`config.mk`:
```
export PLATFORM = ihp-sg13g2
export DESIGN_NAME = control_sequencer
export DESIGN_NICKNAME = d
export VERILOG_FILES = /design/src/rtl/control_sequencer_pkg.sv /design/src/rtl/control_sequencer_ir_field_decode.sv /design/src/rtl/control_sequencer.sv
export SDC_FILE = /design/constraint.sdc
export NUM_CORES = 1
export LEC_CHECK = 0
export CAP_MARGIN = 20
export CORE_ASPECT_RATIO = 2
export CORE_MARGIN = 18
export CORE_UTILIZATION = 30
export CTS_CLUSTER_DIAMETER = 30
export DETAILED_ROUTE_END_ITERATION = 12
export DONT_BUFFER_PORTS = 1
export HOLD_SLACK_MARGIN = 0.12
export PLACE_DENSITY = 0.5
export SKIP_LAST_GASP = 1
export SLEW_MARGIN = 20
export SYNTH_ARGS = -nofsm -noshare
export SYNTH_HDL_FRONTEND = slang
export SYNTH_SLANG_ARGS = --single-unit
```
`constraint.sdc`:
```
create_clock -name clock -period 1.4 [get_ports clock]
set_input_delay 0.21 -clock clock [delete_from_list [all_inputs] [get_ports clock]]
set_output_delay 0.21 -clock clock [all_outputs]
set_load 0.05 [all_outputs]
```
`src/rtl/control_sequencer_pkg.sv`:
```
// Shared constants for the hardwired control sequencer: opcodes, state encodings,
// ALU select bit positions and the opcode classes the decoder reports.
package control_sequencer_pkg;

   localparam int NREG    = 16;
   localparam int IR_W    = 32;
   localparam int STATE_W = 4;
   localparam int ALU_W   = 14;

   typedef enum logic [STATE_W-1:0] {
      ST_IDLE = 4'd0,
      ST_T0   = 4'd1,
      ST_T1   = 4'd2,
      ST_T2   = 4'd3,
      ST_T3   = 4'd4,
      ST_T4   = 4'd5,
      ST_T5   = 4'd6,
      ST_HALT = 4'd7
   } state_e;

   localparam logic [4:0] OP_ADD  = 5'b00000;
   localparam logic [4:0] OP_SUB  = 5'b00001;
   localparam logic [4:0] OP_AND  = 5'b00010;
   localparam logic [4:0] OP_OR   = 5'b00011;
   localparam logic [4:0] OP_SHR  = 5'b00100;
   localparam logic [4:0] OP_SHRA = 5'b00101;
   localparam logic [4:0] OP_SHL  = 5'b00110;
   localparam logic [4:0] OP_ROR  = 5'b00111;
   localparam logic [4:0] OP_ROL  = 5'b01000;
   localparam logic [4:0] OP_MUL  = 5'b01111;
   localparam logic [4:0] OP_DIV  = 5'b10000;
   localparam logic [4:0] OP_NEG  = 5'b10001;
   localparam logic [4:0] OP_NOT  = 5'b10010;
   localparam logic [4:0] OP_NOP  = 5'b11010;
   localparam logic [4:0] OP_HALT = 5'b11011;

   // alu_sel bit positions; bit 13 is a spare and stays 0
   localparam int ALU_ADD  = 0;
   localparam int ALU_SUB  = 1;
   localparam int ALU_AND  = 2;
   localparam int ALU_OR   = 3;
   localparam int ALU_SHR  = 4;
   localparam int ALU_SHRA = 5;
   localparam int ALU_SHL  = 6;
   localparam int ALU_ROR  = 7;
   localparam int ALU_ROL  = 8;
   localparam int ALU_NEG  = 9;
   localparam int ALU_NOT  = 10;
   localparam int ALU_MUL  = 11;
   localparam int ALU_DIV  = 12;

   typedef enum logic [2:0] {
      CLS_OP3     = 3'd0,
      CLS_MULDIV  = 3'd1,
      CLS_UNARY   = 3'd2,
      CLS_NOP     = 3'd3,
      CLS_HALT    = 3'd4,
      CLS_ILLEGAL = 3'd5
   } op_class_e;

endpackage

```
`src/rtl/control_sequencer_ir_field_decode.sv`:
```
// Splits the instruction word into an opcode class, a one-hot ALU select and
// one-hot decodes of the three register fields.
module ir_field_decode
   import control_sequencer_pkg::*;
(
   input  logic [IR_W-1:0]  ir_i,
   output op_class_e        op_class_o,
   output logic [ALU_W-1:0] alu_sel_o,
   output logic [NREG-1:0]  ra_dec_o,
   output logic [NREG-1:0]  rb_dec_o,
   output logic [NREG-1:0]  rc_dec_o
);

   logic [4:0] opcode;
   logic [3:0] ra, rb, rc;
   logic       unused_low;

   assign opcode     = ir_i[31:27];
   assign ra         = ir_i[26:23];
   assign rb         = ir_i[22:19];
   assign rc         = ir_i[18:15];
   assign unused_low = ^ir_i[14:0];

   genvar gi;
   generate
      for (gi = 0; gi < NREG; gi++) begin : g_reg_dec
         assign ra_dec_o[gi] = (ra == 4'(gi));
         assign rb_dec_o[gi] = (rb == 4'(gi));
         assign rc_dec_o[gi] = (rc == 4'(gi));
      end
   endgenerate

   always_comb begin
      op_class_o = CLS_ILLEGAL;
      alu_sel_o  = '0;
      case (opcode)
         OP_ADD:  begin op_class_o = CLS_OP3;    alu_sel_o[ALU_ADD]  = 1'b1; end
         OP_SUB:  begin op_class_o = CLS_OP3;    alu_sel_o[ALU_SUB]  = 1'b1; end
         OP_AND:  begin op_class_o = CLS_OP3;    alu_sel_o[ALU_AND]  = 1'b1; end
         OP_OR:   begin op_class_o = CLS_OP3;    alu_sel_o[ALU_OR]   = 1'b1; end
         OP_SHR:  begin op_class_o = CLS_OP3;    alu_sel_o[ALU_SHR]  = 1'b1; end
         OP_SHRA: begin op_class_o = CLS_OP3;    alu_sel_o[ALU_SHRA] = 1'b1; end
         OP_SHL:  begin op_class_o = CLS_OP3;    alu_sel_o[ALU_SHL]  = 1'b1; end
         OP_ROR:  begin op_class_o = CLS_OP3;    alu_sel_o[ALU_ROR]  = 1'b1; end
         OP_ROL:  begin op_class_o = CLS_OP3;    alu_sel_o[ALU_ROL]  = 1'b1; end
         OP_MUL:  begin op_class_o = CLS_MULDIV; alu_sel_o[ALU_MUL]  = 1'b1; end
         OP_DIV:  begin op_class_o = CLS_MULDIV; alu_sel_o[ALU_DIV]  = 1'b1; end
         OP_NEG:  begin op_class_o = CLS_UNARY;  alu_sel_o[ALU_NEG]  = 1'b1; end
         OP_NOT:  begin op_class_o = CLS_UNARY;  alu_sel_o[ALU_NOT]  = 1'b1; end
         OP_NOP:  op_class_o = CLS_NOP;
         OP_HALT: op_class_o = CLS_HALT;
         default: op_class_o = CLS_ILLEGAL;
      endcase
   end

endmodule

```
`src/rtl/control_sequencer.sv`:
```
// Hardwired fetch/decode/execute sequencer producing the datapath strobes as
// Moore decodes of the state register and the (already loaded) IR.
module control_sequencer
   import control_sequencer_pkg::*;
(
   input  logic               clock,
   input  logic               clear,
   input  logic               run,
   input  logic [IR_W-1:0]    IR,
   output logic [NREG-1:0]    Rin,
   output logic [NREG-1:0]    Rout,
   output logic               PCin,
   output logic               IRin,
   output logic               Yin,
   output logic               Zin,
   output logic               MARin,
   output logic               MDRin,
   output logic               HIin,
   output logic               LOin,
   output logic               PCout,
   output logic               MDRout,
   output logic               Zlowout,
   output logic               Zhighout,
   output logic               HIout,
   output logic               LOout,
   output logic               InPortout,
   output logic               Cout,
   output logic               IncPC,
   output logic               Read,
   output logic [ALU_W-1:0]   alu_sel,
   output logic               instr_done,
   output logic               halted,
   output logic               illegal,
   output logic [STATE_W-1:0] state_dbg
);

   state_e           state_q, state_d, after_done;
   op_class_e        op_class;
   logic [ALU_W-1:0] alu_dec;
   logic [NREG-1:0]  ra_dec, rb_dec, rc_dec;

   ir_field_decode u_decode (
      .ir_i       (IR),
      .op_class_o (op_class),
      .alu_sel_o  (alu_dec),
      .ra_dec_o   (ra_dec),
      .rb_dec_o   (rb_dec),
      .rc_dec_o   (rc_dec)
   );

   always_ff @(posedge clock) begin
      if (clear) state_q <= ST_IDLE;
      else       state_q <= state_d;
   end

   // run is only consulted at instruction boundaries, so dropping it never aborts
   assign after_done = run ? ST_T0 : ST_IDLE;

   always_comb begin
      state_d = state_q;
      case (state_q)
         ST_IDLE: if (run) state_d = ST_T0;
         ST_T0:   state_d = ST_T1;
         ST_T1:   state_d = ST_T2;
         ST_T2:   state_d = ST_T3;
         ST_T3: begin
            case (op_class)
               CLS_OP3, CLS_MULDIV, CLS_UNARY: state_d = ST_T4;
               CLS_HALT:                       state_d = ST_HALT;
               default:                        state_d = after_done;
            endcase
         end
         ST_T4: begin
            if (op_class == CLS_OP3 || op_class == CLS_MULDIV) state_d = ST_T5;
            else                                               state_d = after_done;
         end
         ST_T5:   state_d = after_done;
         ST_HALT: state_d = ST_HALT;
         default: state_d = ST_IDLE;
      endcase
   end

   always_comb begin
      Rin = '0;  Rout = '0;  alu_sel = '0;
      PCin = 1'b0;  IRin = 1'b0;  Yin = 1'b0;  Zin = 1'b0;
      MARin = 1'b0;  MDRin = 1'b0;  HIin = 1'b0;  LOin = 1'b0;
      PCout = 1'b0;  MDRout = 1'b0;  Zlowout = 1'b0;  Zhighout = 1'b0;
      HIout = 1'b0;  LOout = 1'b0;  InPortout = 1'b0;  Cout = 1'b0;
      IncPC = 1'b0;  Read = 1'b0;
      instr_done = 1'b0;  halted = 1'b0;  illegal = 1'b0;
      state_dbg = '0;
      if (!clear) begin
         state_dbg = state_q;
         case (state_q)
            ST_T0: begin PCout = 1'b1; MARin = 1'b1; end
            ST_T1: begin PCout = 1'b1; IncPC = 1'b1; PCin = 1'b1; Read = 1'b1; MDRin = 1'b1; end
            ST_T2: begin MDRout = 1'b1; IRin = 1'b1; end
            ST_T3: begin
               case (op_class)
                  CLS_OP3:    begin Rout = rb_dec; Yin = 1'b1; end
                  CLS_MULDIV: begin Rout = ra_dec; Yin = 1'b1; end
                  CLS_UNARY:  begin Rout = rb_dec; alu_sel = alu_dec; Zin = 1'b1; end
                  CLS_NOP,
                  CLS_HALT:   instr_done = 1'b1;
                  default:    begin instr_done = 1'b1; illegal = 1'b1; end
               endcase
            end
            ST_T4: begin
               case (op_class)
                  CLS_OP3:    begin Rout = rc_dec; alu_sel = alu_dec; Zin = 1'b1; end
                  CLS_MULDIV: begin Rout = rb_dec; alu_sel = alu_dec; Zin = 1'b1; end
                  CLS_UNARY:  begin Zlowout = 1'b1; Rin = ra_dec; instr_done = 1'b1; end
                  default:    ;
               endcase
            end
            ST_T5: begin
               case (op_class)
                  CLS_OP3:    begin Zlowout = 1'b1; Rin = ra_dec; instr_done = 1'b1; end
                  CLS_MULDIV: begin HIin = 1'b1; LOin = 1'b1; instr_done = 1'b1; end
                  default:    ;
               endcase
            end
            ST_HALT: halted = 1'b1;
            default: ;
         endcase
      end
   end

endmodule

```
Word-level counts from Yosys, hierarchy flattened

Cells that the tools add are included.

Register bits: 4
Input port bits: 35
Output and inout bits: 71
Logic and storage cells: 147

Equal/unequal tests: 71
Muxes and demuxes: 60
Reductions and logical operators: 15

Operator list:

| kind                                                 | count |
|---|---|
| one-hot mux 16 bit (2 select lines)                  | 4 |
| equality test 4 bit (second input constant)          | 24 |
| equality test 4 x 3 -> 1 bit (second input constant) | 16 |
| 2-to-1 mux 16 bit                                    | 4 |
| 2-to-1 mux 1 bit                                     | 39 |
| 2-to-1 mux 13 bit                                    | 3 |
| equality test 4 x 2 -> 1 bit (second input constant) | 8 |
| one-hot mux 4 bit (8 select lines)                   | 1 |
| one-hot mux 13 bit (2 select lines)                  | 1 |
| equality test 5 bit (second input constant)          | 5 |
| equality test 5 x 3 -> 1 bit (second input constant) | 4 |
| equality test 4 x 1 -> 1 bit (second input constant) | 4 |
| zero test 4 bit                                      | 4 |
| one-hot mux 3 bit (5 select lines)                   | 1 |
| equality test 5 x 2 -> 1 bit (second input constant) | 2 |
| equality test 5 x 4 -> 1 bit (second input constant) | 2 |
| OR reduction 2 bit                                   | 5 |
| OR reduction 9 bit                                   | 1 |
| 2-to-1 mux 4 bit                                     | 2 |
| equality test 3 x 2 -> 1 bit (second input constant) | 2 |
| one-hot mux 3 bit (2 select lines)                   | 1 |
| equality test 5 x 1 -> 1 bit (second input constant) | 1 |
| zero test 5 bit                                      | 1 |
| OR reduction 5 bit                                   | 1 |
| 9 further kinds                                      | 10 |

Logic depth before layout (Yosys ltp)

Gate-level depths: netlist (run 1).

Depth in word-level cells: 8
Mapped depth: 8
Depth with buffers taken out: 6

Cells and area by module

From an unflattened synthesis (run 1), not the netlist that was laid out.

Cell total of the unflattened synthesis: 290
Area total of the unflattened synthesis: 3060.9 µm²

Modules (own cells, without submodules):

| module            | instances | cells each | area an instance (µm²) | seq. area each (µm²) |
|---|---|---|---|---|
| control_sequencer | 1         | 184        | 2119.2                 | 147.0 |
| ir_field_decode   | 1         | 106        | 941.7                  | 0.0 |

Least setup slack after synthesis (run 1)

Ideal clock, no wire load.

Path type: reg-to-output
Start point: reg state_q[1]
End point: out PCout
Arrival time: 1.379 ns
Required time: 1.190 ns
Setup slack: -0.189 ns
Cell stages (with the launch flop): 5
Buffers on the path: 1
Path through: dfrbpq_1 -> buf_1 -> nand2b_1 -> nor3_1 -> or2_1

Cells in the longest elaborated chain, start to end: 4
Elaborated cells between the ends (all ways): 5
Classes of those cells: eq/ne (2); mux (2); reduce/logical (1)

RTL lines:

| item                                                                                | RTL line                | source |
|---|---|---|
| start, declared                                                                     | control_sequencer.sv:37 | `state_e state_q, state_d, after_done;` |
| start signal, assigned                                                              | control_sequencer.sv:53 | `else state_q <= state_d;` |
| equality test 4 x 2 -> 1 bit / equality test 4 x 1 -> 1 bit (equally long branches) | control_sequencer.sv:94 | `case (state_q)` |
| OR reduction 2 bit (no source line) *                                               | -                       |  |
| 2-to-1 mux 1 bit *                                                                  | control_sequencer.sv:94 |  |
| 2-to-1 mux 1 bit *                                                                  | control_sequencer.sv:92 | `if (!clear) begin` |
| end, declared                                                                       | control_sequencer.sv:20 | `output logic PCout,` |

Mark *: on every way between the ends. The rest lies on a longest branch, timed or not.

Final worst setup path (run 1)

Start point: reg state_q[2]
End point: out Rout[3]

Cells in the longest elaborated chain, start to end: 3
Elaborated cells between the ends (all ways): 4
Classes of those cells: eq/ne (2); mux (2)

RTL lines:

| item                                  | RTL line                | source |
|---|---|---|
| equality test 4 x 3 -> 1 bit          | control_sequencer.sv:94 |  |
| one-hot mux 16 bit (2 select lines) * | control_sequencer.sv:94 |  |
| 2-to-1 mux 16 bit *                   | control_sequencer.sv:92 |  |
| end, declared                         | control_sequencer.sv:11 | `output logic [NREG-1:0] Rout,` |

Marked as above.

==> impl_metrics.json, run 1 <==
{
  "status": "finished with violations",
  "violations": "setup timing",
  "worstMarginPinSlew_ns": 0.360,
  "synth.top_cell.area_share": 0.110,
  "maxCapViolCount": 0,
  "vdd_drop_max_v": 0.00164,
  "drtIter0Drc": 207,
  "path_cells": "nand2b_2, inv_4, buf_1, nand4_1, buf_2, o21ai_1, a22oi_1, o21ai_1, buf_8",
  "clkTransAtPathRegs_ns": 0.03,
  "pin_count": 106,
  "cp_max_fo": 7,
  "fin_crit_ns": 1.45,
  "syn_avg_cell_area_um2": 10.0,
  "antenna_found_initial": 0,
  "dieArea_um2": 17200,
  "coreArea_um2": 8450,
  "pre_cts_ws_ns": 0.00799,
  "antenna_left": 0,
  "cp_slowest_cell": "dfrbpq_2",
  "crit_path_frequent_cell": "o21ai_1",
  "finalNetCount": 391,
  "die_y_um": 168,
  "clock-sinks": 3,
  "cp.required_ns": 1.19,
  "hp-start": "run",
  "slew_viol_final": 0,
  "fmax_mhz": 691,
  "crit_path_end_kind": "primary output",
  "swShare": 0.403,
  "setup_slack_ns": -0.0474,
  "mostFrequentLayoutCell": "buf_8",
  "place_hpwl_um": 7970,
  "antennaDiodeCount": 0,
  "routedWlPerCell_um": 27.3,
  "finClkSkew_ns": 0.00155,
  "grt_pass1_vias": 2027,
  "drv_fanout": 0,
  "holdWs_ns": 0.197,
  "start_util": 0.311,
  "ys_seq_area_frac": 0.0559,
  "first_pass_iters": 4,
  "p_clk_frac": 0.210,
  "seq_area_um2": 151,
  "p_switching_mw": 0.208,
  "final_util": 0.513,
  "multi_input_area_um2": 2220,
  "area_growth_pct": 64.7,
  "period_share": 1.03,
  "p_leak_nw": 294,
  "r2r_end": "state_q[1]$_SDFFE_PP0P_",
  "seqPwrFrac": 0.253,
  "finalWirelength_um": 9700,
  "cts_tree": "done",
  "yosysTopAreaCell": "o21ai_1",
  "grt_pass1_wl_um": 14500,
  "r2r-start": "state_q[2]$_SDFFE_PP0P_",
  "relSlewSlack": 0.856,
  "clockBufferDepth": 2,
  "arrival_ns": 1.24,
  "cts_root_buf": "buf_4",
  "ys_warn_count": 1,
  "setup_viol": 22,
  "final_cell_mix": "51 x buf_8, 40 x buf_1, 32 x o21ai_1, 26 x nand4_1, 20 x nor2_2",
  "rsz0062_at_grt": "yes",
  "synthCells": 263,
  "critPathTopFamily": "buffers and inverters",
  "hold_viol_final": 0,
  "p_int_mw": 0.308,
  "top_register": "state_q",
  "netlist_top_cells_area": "o21ai_1 11%, nand4_1 11%, nor2_1 7.7%",
  "grt_overflow": 0,
  "drc_errors": 0,
  "hold_path_class": "in2reg",
  "path_class": "reg2out",
  "r2r_slack_ns": 0.13,
  "startpoint_type": "flip-flop",
  "num_rows": 34,
  "nWellTaps": 0,
  "vias": 2221,
  "worst-path-buf-inv": 4,
  "fillers": 544,
  "slowest_delay_ns": 0.19,
  "ys_types": 36,
  "cts-buffers-inserted": 3,
  "cp-startpoint": "state_q[2]$_SDFFE_PP0P_",
  "gp_congestion": 0.509,
  "reg_top3": "state_q (3)",
  "layout-drive-gt1-share": 0.344,
  "p_per_area_nw_per_um2": 119,
  "p_total_mw": 0.517,
  "grt_max_degree": 15,
  "netlist_area_um2": 2630,
  "via_per_inst": 6.26,
  "ctsHtreeMaxLevel": 1,
  "combPwrFrac": 0.536,
  "synth_ff_type": "dfrbpq_1",
  "largest_reg_flops": 3,
  "clk_latency_ns": 0.15,
  "cp_num_cells": 9,
  "endpoint": "Rout[3]",
  "grt_usage": 0.0765,
  "io_buffers": 0,
  "dieWidth_um": 102,
  "r2r_cells": 9,
  "synth_seq_cells": 3
}
worst register-to-register path: stages (launching register included):
cell	delay, ns
dfrbpq_2	0.19
buf_1	0.07
buf_1	0.06
buf_1	0.06
buf_1	0.06
buf_1	0.14
buf_1	0.18
and4_1	0.18
nor3_1	0.04
nor4_1	0.15
through the flow:
stage / instance area [um^2] / TNS [ns] / cells
floorplan: 2780 / -1.07 / 271
global placement: 3850 / 0 / 327
detailed placement: 3850 / 0 / 327
CTS: 4080 / -0.288 / 339
global route: 4330 / -3.25 / 355
finish: 4330 / -0.254 / 355
layer usage:
layer / wire length [um] / track usage / share of wire
Metal4: 683 / 0.00825 / 0.070
Metal3: 2770 / 0.0713 / 0.28
Metal2: 6260 / 0.255 / 0.64
Metal5: 0 / 0 / 0
power by group through the flow:
stage                     registers (mW)  clock network [mW]  logic [mW]
after floorplan                    0.130                   0       0.211
after global placement             0.131                   0       0.227
after detailed placement           0.131                   0       0.230
after CTS                          0.131               0.111       0.240
after global routing               0.131               0.117       0.301
final                              0.131               0.109       0.277
kinds of logic (layout without fill, tap and decap cells):
family	after synthesis	after routing	share of synthesized area
XOR/XNOR	1	1	0.00552
flip-flops	3	3	0.0559
AND/OR/NAND/NOR	152	152	0.543
other	2	10	0.00552
buffers and inverters	46	130	0.166
AO/OA/AOI/OAI	59	59	0.225
worst min path at each step:
stage                                    endpoint  slack [ns]  cells past startpoint
after CTS                 state_q[0]$_SDFFE_PP0P_        0.20                      2
after global routing      state_q[0]$_SDFFE_PP0P_        0.22                      2
after detailed placement  state_q[0]$_SDFFE_PP0P_        0.27                      1
after floorplan           state_q[0]$_SDFFE_PP0P_        0.27                      1
after global placement    state_q[0]$_SDFFE_PP0P_        0.27                      1
final                     state_q[0]$_SDFFE_PP0P_        0.20                      2
repair_timing:
| item | in CTS | in global routing |
|---|---|---|
| resized for setup | 31 | 22 |
| pin swaps | 17 | 24 |
| setup endpoints to repair | 34 | 45 |
| setup buffers | 9 | 17 |
| hold endpoints to repair | 2 | 0 |
| hold buffers | 1 | 0 |
| cloned | 0 | 0 |
Yosys cell counts (2+ instances only):
library cell and instances:
a21oi_1 5, a221oi_1 3, a22oi_1 17, and2_1 7, and3_1 2, and4_1 2, buf_1 15, buf_2 7
buf_4 2, buf_8 6, dfrbpq_1 3, inv_1 15, nand2_1 20, nand2b_1 11, nand3_1 5, nand4_1 26
nor2_1 28, nor2_2 3, nor2b_1 5, nor2b_2 2, nor3_1 18, nor4_1 6, o21ai_1 32, or2_1 7
or3_1 2, or4_1 4
layout make-up:
type                    count  share of cell area
multi-input cells         212               0.513
clock inverters             1             0.00126
clock buffers               3              0.0101
tie cells                  10              0.0168
flip-flops and latches      3              0.0348
repair buffers            110               0.402
inverters                  16              0.0214
(Power assumes the default switching activity.)
==> inputs of run 2 (changes only) <==
Settings changed: GPL_TIMING_DRIVEN from default to 0.
==> run 2 against run 1 <==
- the run still ends with setup timing unresolved
- final cell count increased by 1.7%
- global-route usage increased by 0.67 points
- combinational power up 76%
- critical path depth grew 1
- design area grew 0.71%
- largest cell class unchanged
- first-iteration DRC count is 36% higher
- clock-buffer cell count unchanged
- sequential power hardly changed
==> impl_metrics.json, run 2 (synthesis results as in run 1) <==
{
  "finClkSkew_ns": 0.00401,
  "mostFrequentLayoutCell": "buf_1",
  "hold_path_class": "in2reg",
  "reg_top3": "state_q (3)",
  "num_rows": 34,
  "die_y_um": 168,
  "coreArea_um2": 8450,
  "fin_tns_setup_ns": -8.23,
  "r2r_cells": 7,
  "via_per_inst": 6.61,
  "grt_overflow": 0,
  "top_register": "state_q",
  "layout-drive-gt1-share": 0.355,
  "antenna_left": 0,
  "hold_viol_final": 0,
  "setup_viol": 52,
  "final_area_um2": 4360,
  "clockBufferDepth": 2,
  "rsz0062_at_grt": "yes",
  "p_per_area_nw_per_um2": 168,
  "arrival_ns": 1.48,
  "dieArea_um2": 17200,
  "metal3_length_um": 3360,
  "first_pass_iters": 5,
  "cts_root_buf": "buf_4",
  "p_leak_nw": 287,
  "violations": "setup timing",
  "clkTransAtPathRegs_ns": 0.03,
  "io_buffers": 0,
  "grt_max_degree": 9,
  "route.metal4.wl_um": 1220,
  "startpoint_type": "flip-flop",
  "cp_num_cells": 10,
  "placed_area_um2": 2900,
  "antennaDiodeCount": 0,
  "vdd_drop_max_v": 0.00442,
  "cp.required_ns": 1.19,
  "start_util": 0.311,
  "drv_fanout": 0,
  "crit_path_end_kind": "primary output",
  "status": "finished with violations",
  "relSlewSlack": 0.771,
  "cp_slowest_cell": "o21ai_1",
  "drc_errors": 0,
  "worstMarginPinSlew_ns": 0.575,
  "swShare": 0.375,
  "r2r-start": "state_q[1]$_SDFFE_PP0P_",
  "cp-startpoint": "state_q[0]$_SDFFE_PP0P_",
  "vias": 2386,
  "final_util": 0.516,
  "clock-sinks": 3,
  "grt_pass1_vias": 2132,
  "cts-buffers-inserted": 3,
  "worst-path-buf-inv": 5,
  "routedWlPerCell_um": 30.3,
  "drtIter0Drc": 281,
  "antenna_found_initial": 0,
  "grt_usage": 0.0832,
  "finalNetCount": 397,
  "cts_tree": "done",
  "p_total_mw": 0.733,
  "pre_cts_ws_ns": -0.605,
  "slowest_delay_ns": 0.26,
  "grt_pass1_wl_um": 15600,
  "place_hpwl_um": 8160,
  "r2r_end": "state_q[0]$_SDFFE_PP0P_",
  "p_clk_frac": 0.155,
  "fmax_mhz": 592,
  "combPwrFrac": 0.665,
  "gp_congestion": 0.535,
  "final_cell_mix": "59 x buf_1, 32 x o21ai_1, 26 x nand4_1, 25 x nor2_2, 23 x buf_8",
  "endpoint": "Rout[3]",
  "cp_max_fo": 4,
  "dieWidth_um": 102,
  "setup_slack_ns": -0.290,
  "finalWirelength_um": 10900,
  "critPathTopFamily": "compound AO/OA/AOI/OAI gates",
  "pin_count": 106,
  "p_int_mw": 0.458,
  "p_switching_mw": 0.275,
  "fin_crit_ns": 1.69,
  "area_growth_pct": 65.9,
  "path_cells": "buf_2, buf_8, nor2_2, buf_2, buf_8, nand4_1, buf_4, o21ai_1, a22oi_1, o21ai_1",
  "r2r_slack_ns": 0.32,
  "largest_reg_flops": 3,
  "fillers": 534,
  "maxCapViolCount": 0,
  "nWellTaps": 0,
  "clk_latency_ns": 0.16,
  "path_class": "reg2out",
  "slew_viol_final": 0,
  "period_share": 1.21,
  "routedLengthmetal2_um": 6360,
  "ctsHtreeMaxLevel": 1,
  "seqPwrFrac": 0.180
}
run 2: changes by cell type in the layout (fill, tap and decap cells not counted), moves of 7 or more:
cell	previous run	this run
buf_2	5	13
nor3_2	8	15
buf_1	40	59
buf_8	51	23
nor3_1	11	4
buf_16	0	9
run 2: final cells by class:
class,instances,area [um^2],area share
buffer,28,494,0.113
tie,10,72.6,0.0166
clock buffer,3,43.5,0.00998
clock inverter,1,5.44,0.00125
sequential,3,151,0.0345
multi-input combinational,212,2310,0.528
inverter,16,111,0.0254
timing repair buffer,88,1180,0.271
run 2: stage by stage:
step | std cells | hold WS [ns]
after floorplan | 271 | 0.266
after global placement | 271 | 0.274
after detailed placement | 287 | 0.274
after CTS | 344 | 0.121
after global routing | 361 | 0.210
final | 361 | 0.194
run 2: power by group through the flow:
stage | Combinational, mW | Sequential [mW] | Clock (mW)
global placement | 0.251 | 0.131 | 0
global route | 0.516 | 0.133 | 0.124
floorplan | 0.211 | 0.130 | 0
detailed placement | 0.261 | 0.131 | 0
finish | 0.487 | 0.132 | 0.113
CTS | 0.402 | 0.132 | 0.112
run 2: worst min path at each step:
stage	endpoint	slack, ns	cells after the start	startpoint
4_1_cts	state_q[1]$_SDFFE_PP0P_	0.12	1	clear
6_report	state_q[0]$_SDFFE_PP0P_	0.19	2	run
3_3_place_gp	state_q[0]$_SDFFE_PP0P_	0.27	1	clear
5_1_grt	state_q[0]$_SDFFE_PP0P_	0.21	2	run
2_1_floorplan	state_q[0]$_SDFFE_PP0P_	0.27	1	clear
3_5_place_dp	state_q[0]$_SDFFE_PP0P_	0.27	1	clear
run 2: layer usage:
metal   GRT usage  share of wire  up-vias
Metal5          0              0        -
Metal4     0.0188           0.11        0
Metal3     0.0842           0.31      164
Metal2      0.258           0.58     1091
Metal1          -              -     1131
run 2: repair_timing:
action / in CTS / in global routing
resized for setup: 116 / 22
setup buffers: 56 / 24
endpoints found under the setup margin: 58 / 56
endpoints found under the hold margin: 1 / 1
hold buffers: 1 / 1
pin swaps: 45 / 45
==> inputs of run 3 (changes only) <==
Settings changed: REMOVE_ABC_BUFFERS from default to 1.
==> run 3 against run 2 <==
- the flow still finishes with violations (setup timing)
- design area shrank 18%
- core utilization shrank 9.1 points
- critical path depth shrank 6
- worst setup slack lost 0.36 ns
- sequential power is essentially flat
- clock power is essentially flat
- sequential cell count is the same
- clock-buffer cell count is the same
- non-clock buffer count shrank 55
- critical endpoint is now PCout
- highest routed layer unchanged
==> impl_metrics.json, run 3 (synthesis results as in run 1) <==
{
  "status": "finished with violations",
  "violations": "setup timing",
  "setup_slack_ns": -0.652,
  "final_area_um2": 3590,
  "cts_root_buf": "buf_4",
  "p_per_area_nw_per_um2": 144,
  "hold_viol_final": 0,
  "path_class": "reg2out",
  "dieArea_um2": 17200,
  "fmax_mhz": 487,
  "rsz0062_at_grt": "yes",
  "pin_count": 106,
  "cp_max_fo": 5,
  "reg_top3": "state_q (3)",
  "drv_fanout": 0,
  "finalNetCount": 342,
  "area_growth_pct": 36.6,
  "r2r_end": "state_q[2]$_SDFFE_PP0P_",
  "grt_max_degree": 15,
  "largest_reg_flops": 3,
  "swShare": 0.421,
  "r2r-start": "state_q[2]$_SDFFE_PP0P_",
  "maxCapViolCount": 0,
  "io_buffers": 0,
  "routedWlPerCell_um": 32.2,
  "clock-sinks": 3,
  "slew_viol_final": 0,
  "via_per_inst": 7.17,
  "grt_overflow": 0,
  "grt_usage": 0.0758,
  "vdd_drop_max_v": 0.00118,
  "mostFrequentLayoutCell": "buf_1",
  "p_leak_nw": 329,
  "antenna_left": 0,
  "vias": 2195,
  "cts_tree": "done",
  "min_to": "state_q[0]$_SDFFE_PP0P_",
  "combPwrFrac": 0.527,
  "final_cell_mix": "33 x buf_1, 32 x o21ai_1, 26 x nand4_1, 23 x nor2_2, 17 x a22oi_1",
  "grt_pass1_vias": 1856,
  "p_switching_mw": 0.218,
  "place_hpwl_um": 7770,
  "drtIter0Drc": 196,
  "antennaDiodeCount": 0,
  "drc_errors": 0,
  "start_util": 0.311,
  "seqPwrFrac": 0.259,
  "antenna_found_initial": 0,
  "finalWirelength_um": 9840,
  "dieWidth_um": 102,
  "p_int_mw": 0.300,
  "final_util": 0.425,
  "coreArea_um2": 8450,
  "hold_path_class": "in2reg",
  "cts-buffers-inserted": 3,
  "cp.required_ns": 1.19,
  "hp-start": "run",
  "ctsHtreeMaxLevel": 1,
  "period_share": 1.47,
  "r2r_slack_ns": 0.19,
  "die_y_um": 168,
  "r2r_cells": 11,
  "finClkSkew_ns": 0.000752,
  "arrival_ns": 1.84,
  "num_rows": 34,
  "first_pass_iters": 4,
  "hold_depth": 2,
  "setup_viol": 57,
  "clk_latency_ns": 0.15,
  "layout-drive-gt1-share": 0.324,
  "place_inst": 260,
  "relSlewSlack": 0.482,
  "top_register": "state_q",
  "startpoint_type": "flip-flop",
  "clockBufferDepth": 2,
  "gp_congestion": 0.513,
  "stdcell_count": 306,
  "grt_pass1_wl_um": 14100,
  "worstMarginPinSlew_ns": 1.30,
  "clkTransAtPathRegs_ns": 0.03,
  "fin_crit_ns": 2.05,
  "crit_path_end_kind": "primary output",
  "p_clk_frac": 0.214,
  "nWellTaps": 0,
  "placed_area_um2": 2490
}
[run 3: cell count changes in the layout (fill, tap and decap cells not counted), sizes merged]
| cell | before | now |
|---|---|---|
| buf | 117 | 63 |
| dlygate4sd3 | 2 | 1 |
[run 3: metal layers]
| layer | wire length, um | track usage |
|---|---|---|
| Metal3 | 3030 | 0.0752 |
| Metal5 | 0 | 0 |
| Metal4 | 972 | 0.00768 |
| Metal2 | 5840 | 0.246 |
[run 3: layout make-up]
cell class                 count  area (um^2)
fill                         546         4860
multi-input combinational    212         2300
timing repair buffer          61          889
sequential                     3          152
inverter                      16          125
tie                           10         72.6
clock buffer                   3         43.5
clock inverter                 1         5.44
[run 3: worst max-delay path: stages (launching register included)]
cell	delay [ns]
dfrbpq_2	0.19
buf_8	0.07
nand2b_2	0.05
nor3_2	0.97
or2_2	0.41
[run 3: per-stage QoR]
stage	setup TNS [ns]	setup slack, ns	total power, mW	hold WS, ns
floorplan	-13.13	-1.52	0.291	0.266
CTS	-16.00	-0.739	0.507	0.205
global placement	-29.15	-1.66	0.326	0.273
detailed placement	-36.96	-0.958	0.342	0.271
global route	-25.47	-0.706	0.547	0.246
finish	-20.84	-0.652	0.518	0.219
[run 3: timing repair]
action                                  CTS  global route
setup buffers                            49            21
hold endpoints to repair                  2             0
endpoints found under the setup margin   59            60
hold buffers                              1             0
resized for setup                        90            26
pin swaps                                41            36
[run 3: how the worst max path moves through the flow]
stage	from	cells past startpoint	end
2_1_floorplan	state_q[1]$_SDFFE_PP0P_	3	PCout
3_3_place_gp	state_q[1]$_SDFFE_PP0P_	3	PCout
3_5_place_dp	state_q[2]$_SDFFE_PP0P_	10	alu_sel[7]
4_1_cts	state_q[1]$_SDFFE_PP0P_	4	PCout
5_1_grt	state_q[1]$_SDFFE_PP0P_	4	PCout
6_report	state_q[1]$_SDFFE_PP0P_	4	PCout
[run 3: power groups by stage]
stage | Sequential [mW] | Clock (mW) | Combinational, mW
after floorplan | 0.137 | 0 | 0.153
after global placement | 0.142 | 0 | 0.184
after detailed placement | 0.131 | 0 | 0.211
after CTS | 0.134 | 0.112 | 0.260
after global routing | 0.135 | 0.118 | 0.294
final | 0.134 | 0.111 | 0.273
